`src/rtl/mem_arbiter.sv`:
```
// Two-requester (CPU / host) arbiter in front of the single-port program/data memory.
// Optional statistics counters are enabled by defining MEM_ARB_STATS_EN.
module mem_arbiter #(
  parameter int ADDR_W     = 16,
  parameter int DATA_W     = 16,
  parameter int HOST_BURST = 4
) (
  input  logic              clk,
  input  logic              rst,
  input  logic              cpu_req,
  input  logic              cpu_rnw,
  input  logic [ADDR_W-1:0] cpu_addr,
  input  logic [DATA_W-1:0] cpu_wdata,
  output logic              cpu_ack,
  output logic [DATA_W-1:0] cpu_rdata,
  input  logic              host_req,
  input  logic              host_rnw,
  input  logic [ADDR_W-1:0] host_addr,
  input  logic [DATA_W-1:0] host_wdata,
  output logic              host_ack,
  output logic [DATA_W-1:0] host_rdata,
  input  logic              host_lock,
  output logic              mem_rq,
  output logic              mem_rnw,
  output logic [ADDR_W-1:0] mem_addr,
  output logic [DATA_W-1:0] mem_wdata,
  input  logic [DATA_W-1:0] mem_rdata,
  output logic              busy
`ifdef MEM_ARB_STATS_EN
  ,
  output logic [15:0]       stat_conflicts,
  output logic [15:0]       stat_cpu_stalls
`endif
);

  localparam logic [1:0] IDLE   = 2'd0;
  localparam logic [1:0] ACCESS = 2'd1;
  localparam logic [1:0] RESP   = 2'd2;

  localparam logic [7:0] BURST_MAX = 8'(HOST_BURST);

  logic [1:0]        stateQ;
  logic              ownerHost;
  logic              rnwQ;
  logic [ADDR_W-1:0] addrQ;
  logic [DATA_W-1:0] wdataQ;
  logic [7:0]        burstCnt;

  logic hostWins;
  logic cpuWins;
  logic cpuEligible;

  // Host has priority until it has taken HOST_BURST grants in a row over a waiting CPU.
  always_comb begin
    // NOTE: every always_comb output gets a default first so no path leaves it unassigned (no latch).
    hostWins    = 1'b0;
    cpuWins     = 1'b0;
    cpuEligible = cpu_req && !host_lock;
    if (host_req && !(cpuEligible && burstCnt == BURST_MAX)) begin
      hostWins = 1'b1;
    end else if (cpuEligible) begin
      cpuWins = 1'b1;
    end
  end

  always_ff @(posedge clk) begin
    // NOTE: state is updated with non-blocking assignments so all registers see pre-edge values.
    if (rst) begin
      // NOTE: payload registers are reset too so mem_* and rdata are defined from the first cycle.
      stateQ    <= IDLE;
      ownerHost <= 1'b0;
      rnwQ      <= 1'b1;
      addrQ     <= '0;
      wdataQ    <= '0;
      burstCnt  <= '0;
    end else begin
      case (stateQ)
        IDLE: begin
          if (!cpu_req) begin
            burstCnt <= '0;
          end
          if (hostWins) begin
            ownerHost <= 1'b1;
            rnwQ      <= host_rnw;
            addrQ     <= host_addr;
            wdataQ    <= host_wdata;
            stateQ    <= ACCESS;
            if (cpu_req && burstCnt != BURST_MAX) begin
              burstCnt <= burstCnt + 8'd1;
            end
          end else if (cpuWins) begin
            ownerHost <= 1'b0;
            rnwQ      <= cpu_rnw;
            addrQ     <= cpu_addr;
            wdataQ    <= cpu_wdata;
            burstCnt  <= '0;
            stateQ    <= ACCESS;
          end
        end
        ACCESS:  stateQ <= RESP;
        RESP:    stateQ <= IDLE;
        default: stateQ <= IDLE;
      endcase
    end
  end

  logic respValid;

  assign mem_rq    = (stateQ == ACCESS);
  assign mem_rnw   = mem_rq ? rnwQ : 1'b1;
  assign mem_addr  = mem_rq ? addrQ : '0;
  assign mem_wdata = (mem_rq && !rnwQ) ? wdataQ : '0;

  // Memory output is already registered, so read data is forwarded during RESP.
  assign respValid  = (stateQ == RESP);
  assign cpu_ack    = respValid && !ownerHost;
  assign host_ack   = respValid && ownerHost;
  assign cpu_rdata  = (cpu_ack && rnwQ) ? mem_rdata : '0;
  assign host_rdata = (host_ack && rnwQ) ? mem_rdata : '0;
  assign busy       = (stateQ != IDLE);

`ifdef MEM_ARB_STATS_EN
  logic cpuInService;

  assign cpuInService = (stateQ == ACCESS || stateQ == RESP) && !ownerHost;

  always_ff @(posedge clk) begin
    if (rst) begin
      stat_conflicts  <= '0;
      stat_cpu_stalls <= '0;
    end else begin
      if (stateQ == IDLE && cpu_req && host_req && !host_lock && stat_conflicts != 16'hFFFF) begin
        stat_conflicts <= stat_conflicts + 16'd1;
      end
      if (cpu_req && !cpuInService && stat_cpu_stalls != 16'hFFFF) begin
        stat_cpu_stalls <= stat_cpu_stalls + 16'd1;
      end
    end
  end
`endif

endmodule
```
`config.mk`:
```
export PLATFORM = asap7
export DESIGN_NAME = mem_arbiter
export DESIGN_NICKNAME = d
export VERILOG_FILES = /design/src/rtl/mem_arbiter.sv
export SDC_FILE = /design/constraint.sdc
export NUM_CORES = 1
export LEC_CHECK = 0
export BUFFER_PORTS_ARGS = -buffer_cell BUFx2_ASAP7_75t_R
export CAP_MARGIN = 0
export CORE_ASPECT_RATIO = 0.75
export CORE_MARGIN = 1.5
export CORE_UTILIZATION = 52
export CORNER = TC
export CTS_CLUSTER_DIAMETER = 5
export CTS_CLUSTER_SIZE = 28
export DETAILED_ROUTE_END_ITERATION = 8
export GPL_TIMING_DRIVEN = 0
export PLACE_DENSITY = 0.88
export SLEW_MARGIN = 15
export SYNTH_ARGS = -nofsm -noshare
export SYNTH_HDL_FRONTEND = slang
export SYNTH_SLANG_ARGS = --single-unit
```
`constraint.sdc`:
```
# times in ps, capacitances in fF
create_clock -name clk -period 430 [get_ports clk]
set_clock_uncertainty 20 [all_clocks]
set_input_delay 107.5 -clock clk [delete_from_list [all_inputs] [get_ports clk]]
set_output_delay 107.5 -clock clk [all_outputs]
set_load 3 [all_outputs]
```
==> results of run 1 <==
## synthesized netlist by cell type, types with 3 or more instances
library cell / n / share of area (%)
DFFHQNx1: 44 / 32
AND2x2: 6 / 1.3
AND4x2: 30 / 8.7
BUFx2: 25 / 4.5
NOR2x1: 35 / 7.6
AND3x1: 40 / 8.7
OA211x2: 4 / 1.2
BUFx6f: 8 / 2.9
AO21x1: 10 / 2.2
AND4x1: 3 / 0.76
INVx1: 16 / 1.7
OR3x1: 69 / 15
NAND2x1: 41 / 8.9
## worst reg2reg max path, stage delays in order, from the launching register on
cell	delay, ps
DFFHQNx1	81
NAND2x1	14
OR5x2	67
OAI21x1	38
BUFx6f	32
OR3x1	21
AND4x2	35
## kinds of logic after synthesis
kind of cell,Yosys count,share of synthesized area [%]
AND/OR/NAND/NOR,233,53.5
flip-flops,44,31.8
buffers and inverters,49,9.14
AO/OA/AOI/OAI,21,5.60
## power breakdown
group / switching, mW / internal [mW] / leakage, nW / total [mW]
registers: 0.00910 / 0.135 / 9.92 / 0.144
clock network: 0.0384 / 0.0206 / 0.614 / 0.0589
logic: 0.0489 / 0.0477 / 38.3 / 0.0967
total: 0.0963 / 0.203 / 48.8 / 0.300
## through the flow
stage	power [mW]	utilization (%)	cell area [um^2]	hold slack [ps]	worst slack [ps]
after CTS	0.300	72.8	53.9	47.3	13.3
after global placement	0.243	71.7	53.1	48.6	54.9
after detailed placement	0.245	71.7	53.1	48.6	50.6
after global routing	0.307	72.8	53.9	48.0	3.18
after floorplan	0.218	-	40.4	47.3	80.8
final	0.300	72.8	53.9	47.5	12.8
## area by class of cell
class                   count  area [um^2]
multi-input cells         254         23.9
fillers                   423         20.1
flip-flops and latches     44         12.8
repair buffers            155         11.3
plain buffers              32         2.93
well taps                  54         1.57
inverters                  16        0.700
clock buffers               8        0.627
## how the worst min path moves through the flow
stage / startpoint / end / slack [ps] / cells past startpoint
floorplan: addrQ[11] / addrQ[11] / 47 / 2
global placement: addrQ[12] / addrQ[12] / 49 / 2
detailed placement: addrQ[12] / addrQ[12] / 49 / 2
CTS: addrQ[12] / addrQ[12] / 47 / 2
global route: addrQ[12] / addrQ[12] / 48 / 2
finish: wdataQ[12] / wdataQ[12] / 48 / 2
## state kept, by name, summed over array words and instances, names as in the netlist
name and cells:
addrQ 16, wdataQ 16, burstCnt 8, stateQ 2, ownerHost 1, rnwQ 1
## routing by layer
layer,vias up,part of all wire (%),global-route usage (%)
M1,1534,-,-
M2,1989,36,21.4
M3,338,43,18.5
M4,115,10,3.34
M5,0,9.8,5.47
M6,0,0,0
M7,-,0,0
## timing repair
action | in CTS | in global routing
endpoints found under the setup margin | 20 | 0
resized for setup | 2 | 0
setup buffers | 2 | 0
==> results.yml, run 1 <==
worst_setup_path:
  cp-start-kind: "flop"
  cp_slowest_cell: "DFFHQNx1"
  crit_start: "stateQ[0]"
  criticalPathCategory: "reg -> out"
  cp_max_fo: 10
  rr_endpoint: "wdataQ[14]"
  cpPeakStageDelay_ps: 81
  cp_top_family: "buffers and inverters"
  cp.required_ps: 303
  worstPathArrival_ps: 290
  crit_buf_inv: 3
  end_kind: "output port"
  r2r_slack_ps: 111
  crit_path_end: "mem_addr[8]"
  reg2reg_from: "burstCnt[1]"
  reg2reg_depth: 6
  crit_chain: "INVx1 -> NAND2x2 -> BUFx3 -> NOR2x1 -> BUFx2"
  path_depth: 5
clock_network:
  cts_root_buffer: "BUFx2"
  insertion_delay_ps: 55
  cts_buffers: 5
  holdBufCountCts: 0
  cts_sinks: 44
  clk_pin_slew_ps: 39
  cts_max_path_buffers: 2
  htreeDepth: 2
  tritoncts: "built"
placement:
  portBuffers: 153
  dpl.hpwl_um: 961
  gp_congestion: 0.535
  place_inst: 554
routing:
  wl_mm: 1.18
  drtPass1Iterations: 4
  detail-route-antenna-nets: 0
  wl_per_cell_um: 2.10
  wl_m3_um: 512
  drt-initial-drc-count: 122
  vias_per_cell: 7.06
  vias: 3976
  drc: 0
  wl_m2_um: 427
  wl_m4_um: 122
floorplanning:
  fp.dieH_um: 10.6
  io_pins: 156
  fp-row-count: 27
  initial_core_util_pct: 54.5
  die_area_um2: 140
  fp.dieW_um: 13.2
  coreArea_um2: 74.0
timing:
  rsz0062_at_grt: "no"
  max_freq_mhz: 2400
  slew_viol_final: 0
  min_period_ps: 417
  slew-limit-headroom_pct: 68.9
  setup_viol: 0
  worstMarginPinSlew_ps: 99.5
  final_hold_viol_count: 0
  setup_tns_ps: 0
  finalCritPeriodShare_pct: 97.0
layout:
  instances_no_fill: 563
  final_common_cell: "BUFx2"
  area_delta_synth_final_pct: 33.5
  layout-drive-gt1-share_pct: 47.3
  nNetsFinal: 595
  final_cell_mix: "BUFx2 (183), OR3x1 (69), DFFHQNx1 (44)"
  n_antenna_cell: 0
power:
  vdd_drop_max_uv: 1950
  powerDensity_mw_per_mm2: 5560
  power.leakage_nw: 48.8
outcome:
  run_status: "finished, final reports clean"
yosys:
  synth-async-reset-ratio_pct: 0
  syn-num-nets: 434
  ys_seq_area_share_pct: 31.8
  syn_area_per_cell_um2: 0.116
  ys_types: 25
  yosys_most_used_dff: "DFFHQNx1"
  syn_area_um2: 40.4
  ys_seq_elements: 44
  synthCells: 347
  yosys_warnings: 1
hold_path:
  hp-class: "reg -> reg"
grt:
  grt_pass1_wl_mm: 1.83
  grt_pass1_vias: 3665
  overflow: 0
  track_usage_pct: 9.97
  grt_max_degree: 18
flow_run:
  drv_cap: 0
(Power assumes the default switching activity.)
==> inputs of run 2 (changes only) <==
- ABC_AREA: default -> 1
- CORE_UTILIZATION: 52 -> 53
- HOLD_SLACK_MARGIN: default -> 12.0
==> results.yml, run 2 <==
outcome:
  run_status: "finished, final reports clean"
floorplanning:
  io_pins: 156
  fp-row-count: 28
  fp.dieH_um: 10.9
  die_area_um2: 146
  initial_core_util_pct: 55.5
  fp.dieW_um: 13.5
  coreArea_um2: 78.8
yosys:
  ys_seq_elements: 44
  yosys_warnings: 1
  synthCells: 388
  ys_seq_area_share_pct: 29.4
  yosys.area.top_type: "DFFHQNx1"
  synth_top_area_share_pct: 29.4
  yosys_most_used_dff: "DFFHQNx1"
  ys_top_cells_by_count: "AOI21x1 (73), NOR2x1 (62), NAND2x1 (53)"
  yosys-top-cells-area: "DFFHQNx1 (29%), AOI21x1 (19%), NOR2x1 (12%), NAND2x1 (11%), AO21x1 (7.2%)"
  syn_area_per_cell_um2: 0.113
  ys_types: 20
  syn_area_um2: 43.7
  syn-num-nets: 475
  synth-async-reset-ratio_pct: 0
  yosysMostFrequentCell: "AOI21x1"
layout:
  n_antenna_cell: 0
  n_fill_cell: 410
  layout-drive-gt1-share_pct: 37.6
  top_regs: "addrQ (16), wdataQ (16), burstCnt (8)"
  design_area_um2: 57.9
  final_cell_mix: "BUFx2 (173), AOI21x1 (73), NOR2x1 (62)"
  final_common_cell: "BUFx2"
  nNetsFinal: 637
  area_delta_synth_final_pct: 32.5
clock_network:
  cts_max_path_buffers: 2
  insertion_delay_ps: 57
  clk_pin_slew_ps: 44
  cts_sinks: 44
  htreeDepth: 2
  holdBufCountCts: 0
  tritoncts: "built"
  cts_root_buffer: "BUFx2"
  cts_buffers: 5
power:
  powerDensity_mw_per_mm2: 5640
  vdd_drop_max_uv: 3580
  power.leakage_nw: 50.0
placement:
  place_area_um2: 56.6
  portBuffers: 155
  dpl.hpwl_um: 952
  pre_cts_ws_ps: 52.7
  gp_congestion: 0.558
routing:
  drt-initial-drc-count: 46
  wl_mm: 1.13
  wl_per_cell_um: 1.86
  drtPass1Iterations: 4
  vias: 3785
  drc: 0
  detail-route-antenna-nets: 0
  vias_per_cell: 6.24
worst_setup_path:
  path_depth: 6
  end_kind: "output port"
  cp.required_ps: 303
  criticalPathCategory: "reg -> out"
  reg2reg_depth: 8
  worstPathArrival_ps: 286
  cpPeakStageDelay_ps: 58
  cp_slowest_cell: "DFFHQNx1"
  cp_max_fo: 16
  crit_buf_inv: 3
  cp-start-kind: "flop"
  cp_top_family: "simple AND/OR/NAND/NOR gates"
  crit_chain: "BUFx3 -> INVx1 -> AND3x1 -> NAND2x2 -> NOR2x1 -> BUFx2"
hold_path:
  hp-class: "in -> reg"
  whs_path_depth: 3
timing:
  worstMarginPinSlew_ps: 107
  rsz0062_at_grt: "yes"
  setup_ws_ps: 16.2
  final_hold_viol_count: 0
  setup_viol: 0
  max_freq_mhz: 2420
  min_period_ps: 414
  slew-limit-headroom_pct: 66.6
  finalCritPeriodShare_pct: 96.2
  slew_viol_final: 0
flow_run:
  drv_cap: 0
grt:
  grt_pass1_vias: 3603
  grt_pass1_wl_mm: 1.77
  track_usage_pct: 9.22
  overflow: 0
  grt_max_degree: 15
-- run 2: cell types whose count changed in the layout (fill, tap and decap cells not counted), sizes merged, moves of 5 or more --
cell,before,now
AND3,41,22
NAND2,41,53
NOR2,35,63
NAND3,0,5
AOI21,0,73
OR3,69,0
INV,16,52
AO21,10,36
AND4,33,0
BUF,195,188
-- run 2: layer usage --
layer  track usage [%]  vias to the layer above  wire [um]
M1                   -                     1553          -
M2                20.7                     1869        423
M3                15.4                      293        439
M4                5.65                       70        192
M5                3.92                        0         75
M6                   0                        0          0
M7                   0                        -          0
-- run 2: power breakdown --
part	switching, mW	total, mW	internal, mW	leakage [nW]
sequential	0.00700	0.142	0.135	9.91
clock	0.0418	0.0874	0.0456	1.44
combinational	0.0566	0.0975	0.0409	38.6
-- run 2: per-stage QoR --
| stage | power (mW) | instances | setup TNS [ps] | util [%] | hold WS (ps) |
|---|---|---|---|---|---|
| 2_1_floorplan | 0.216 | 388 | 0 | - | 44.2 |
| 3_3_place_gp | 0.243 | 599 | 0 | 71.9 | 45.7 |
| 3_5_place_dp | 0.244 | 599 | 0 | 71.9 | 45.9 |
| 4_1_cts | 0.326 | 607 | 0 | 73.5 | 44.3 |
| 5_1_grt | 0.335 | 607 | -0.501 | 73.5 | 42.0 |
| 6_report | 0.327 | 607 | 0 | 73.5 | 44.4 |
-- run 2: path summary, 6_finish.rpt --
kind	from	endpoint	slack (ps)
max reg2reg	burstCnt[0]	wdataQ[11]	109
max	stateQ[1]	host_rdata[6]	16
min	host_addr[5]	addrQ[5]	44
min reg2reg	addrQ[5]	addrQ[5]	44
-- run 2: what timing repair did --
item,in CTS,in global routing
pin swaps,0,1
resized for setup,4,0
setup buffers,0,2
setup endpoints to repair,30,29
-- run 2: worst register-to-register path, stage by stage (launching register included) --
cell and delay (ps):
DFFHQNx1 78, NAND2x1 30, NOR2x1 21, NAND2x1 18
OAI21x1 40, INVx3 31, BUFx3 40, AOI21x1 18
AOI21x1 14
-- run 2: cell families (layout without fill, tap and decap cells) --
kind of cell,Yosys count,count (layout),share of synthesized area [%]
AO/OA/AOI/OAI,116,116,28.5
XOR/XNOR,3,3,1.10
buffers and inverters,77,240,10.5
flip-flops,44,44,29.4
AND/OR/NAND/NOR,148,148,30.6
-- run 2: area by class of cell --
type	count	area, um^2	share of cell area [%]
inverter	51	2.29	3.95
multi-input combinational	267	26.5	45.7
clock inverter	1	0.0729	0.126
timing repair buffer	157	11.5	19.8
sequential	44	12.8	22.2
clock buffer	7	1.01	1.74
buffer	24	2.14	3.70
tap	56	1.63	2.82
==> inputs of run 3 (changes only) <==
- CORE_UTILIZATION: 53 -> 54
- CTS_BUF_LIST: default -> BUFx2_ASAP7_75t_R
- PLACE_DENSITY: 0.88 -> 0.89
==> results.yml, run 3 (synthesized netlist as in run 2, its figures left out) <==
clock_network:
  holdBufCountCts: 0
  cts_setup_buffers: 0
  tritoncts: "built"
  cts_root_buffer: "BUFx2"
  htreeDepth: 2
  clk_pin_slew_ps: 39
  cts_buffers: 5
  cts_max_path_buffers: 2
  cts_resized: 3
  insertion_delay_ps: 55
  cts_sinks: 44
routing:
  drt-initial-drc-count: 45
  drtPass1Iterations: 2
  wl_m4_um: 192
  vias_per_cell: 6.49
  vias: 3917
  wl_per_cell_um: 1.95
  detail-route-antenna-nets: 0
  wl_m3_um: 461
  wl_mm: 1.18
  drc: 0
  wl_m2_um: 445
timing:
  final_hold_viol_count: 0
  worstMarginPinSlew_ps: 105
  rsz0062_at_grt: "no"
  min_period_ps: 414
  setup_tns_ps: 0
  slew_viol_final: 0
  setup_ws_ps: 16.2
  slew-limit-headroom_pct: 67.2
  finalCritPeriodShare_pct: 96.2
  max_freq_mhz: 2420
  setup_viol: 0
flow_run:
  drv_cap: 0
floorplanning:
  die_area_um2: 144
  fp.dieW_um: 13.4
  fp.dieH_um: 10.8
  io_pins: 156
  initial_core_util_pct: 55.7
  fp-row-count: 28
  coreArea_um2: 78.4
placement:
  dpl.hpwl_um: 989
  gp_congestion: 0.553
  pre_cts_ws_ps: 53.5
  portBuffers: 155
worst_setup_path:
  cp_max_fo: 10
  rr_endpoint: "addrQ[2]"
  r2r_slack_ps: 112
  cp.required_ps: 303
  worstPathArrival_ps: 286
  cp-start-kind: "flop"
  crit_start: "stateQ[1]"
  cp_slowest_cell: "DFFHQNx1"
  reg2reg_from: "burstCnt[0]"
  crit_chain: "BUFx3 -> INVx1 -> NOR2x1 -> NAND2x2 -> BUFx6f -> NOR2x1 -> BUFx2"
  reg2reg_depth: 8
  cpPeakStageDelay_ps: 54
  criticalPathCategory: "reg -> out"
  crit_path_end: "mem_wdata[13]"
  end_kind: "output port"
  cpMostUsedCell: "NOR2x1"
layout:
  area_delta_synth_final_pct: 30.9
  n_antenna_cell: 0
  top_regs: "addrQ (16), wdataQ (16), burstCnt (8)"
  nNetsFinal: 635
  layout-drive-gt1-share_pct: 37.2
  final_cell_mix: "BUFx2 (174), AOI21x1 (73), NOR2x1 (62)"
  finalCoreUtilization_pct: 73.0
  final_common_cell: "BUFx2"
hold_path:
  hp-class: "reg -> reg"
grt:
  grt_pass1_wl_mm: 1.78
  overflow: 0
  grt_max_degree: 13
  grt_pass1_vias: 3601
  track_usage_pct: 9.57
power:
  powerDensity_mw_per_mm2: 5120
  power.leakage_nw: 48.7
  vdd_drop_max_uv: 2380
  total_power_mw: 0.293
outcome:
  run_status: "finished, final reports clean"
[run 3: changes by cell type in the layout (fill, tap and decap cells not counted)]
cell / change
BUFx10: -1
BUFx2: +1
BUFx24: -1
BUFx3: -2
BUFx4f: -1
BUFx6f: +1
INVx2: +1
INVx3: -1
[run 3: cell type report]
class	count	area, um^2
Multi-Input combinational cell	267	26.5
Buffer	24	2.17
Clock inverter	1	0.0583
Inverter	51	2.29
Tap cell	56	1.63
Fill cell	435	21.2
Sequential cell	44	12.8
Timing Repair Buffer	155	11.3
Clock buffer	6	0.437
[run 3: metal layers]
metal | vias to the layer above | GRT usage [%] | share of wire, %
M4 | 67 | 5.82 | 16
M6 | 0 | 0 | 0
M2 | 1985 | 21.9 | 38
M3 | 315 | 15.8 | 39
M5 | 2 | 3.61 | 6.5
M1 | 1548 | - | -
M7 | - | 0 | 0
[run 3: how the worst min path moves through the flow]
| stage | start | to | slack [ps] | cells after the start |
|---|---|---|---|---|
| global route | host_wdata[7] | wdataQ[7] | 45 | 3 |
| finish | addrQ[3] | addrQ[3] | 45 | 2 |
| CTS | addrQ[5] | addrQ[5] | 45 | 2 |
| global placement | addrQ[3] | addrQ[3] | 46 | 2 |
| floorplan | burstCnt[0] | burstCnt[0] | 44 | 1 |
| detailed placement | addrQ[5] | addrQ[5] | 46 | 2 |
[run 3: worst max-delay path, delay by kind of cell (launching register included)]
| kind | cells | cell delay [ps] |
|---|---|---|
| flops | 1 | 54 |
| buf+inv | 4 | 106 |
| simple gates | 3 | 68 |
[run 3: power by group]
group	total [mW]	internal, mW	switching, mW	leakage [nW]
Clock	0.0530	0.0148	0.0382	0.460
Sequential	0.142	0.135	0.00695	9.91
Combinational	0.0978	0.0407	0.0571	38.4
Total	0.293	0.190	0.102	48.7
[run 3: stage by stage]
| step | std cells | area [um^2] | hold WS, ps |
|---|---|---|---|
| detailed placement | 599 | 56.6 | 46.3 |
| floorplan | 388 | 43.7 | 44.2 |
| finish | 604 | 57.2 | 44.9 |
| CTS | 606 | 57.3 | 44.8 |
| global route | 604 | 57.2 | 44.9 |
| global placement | 599 | 56.6 | 45.8 |
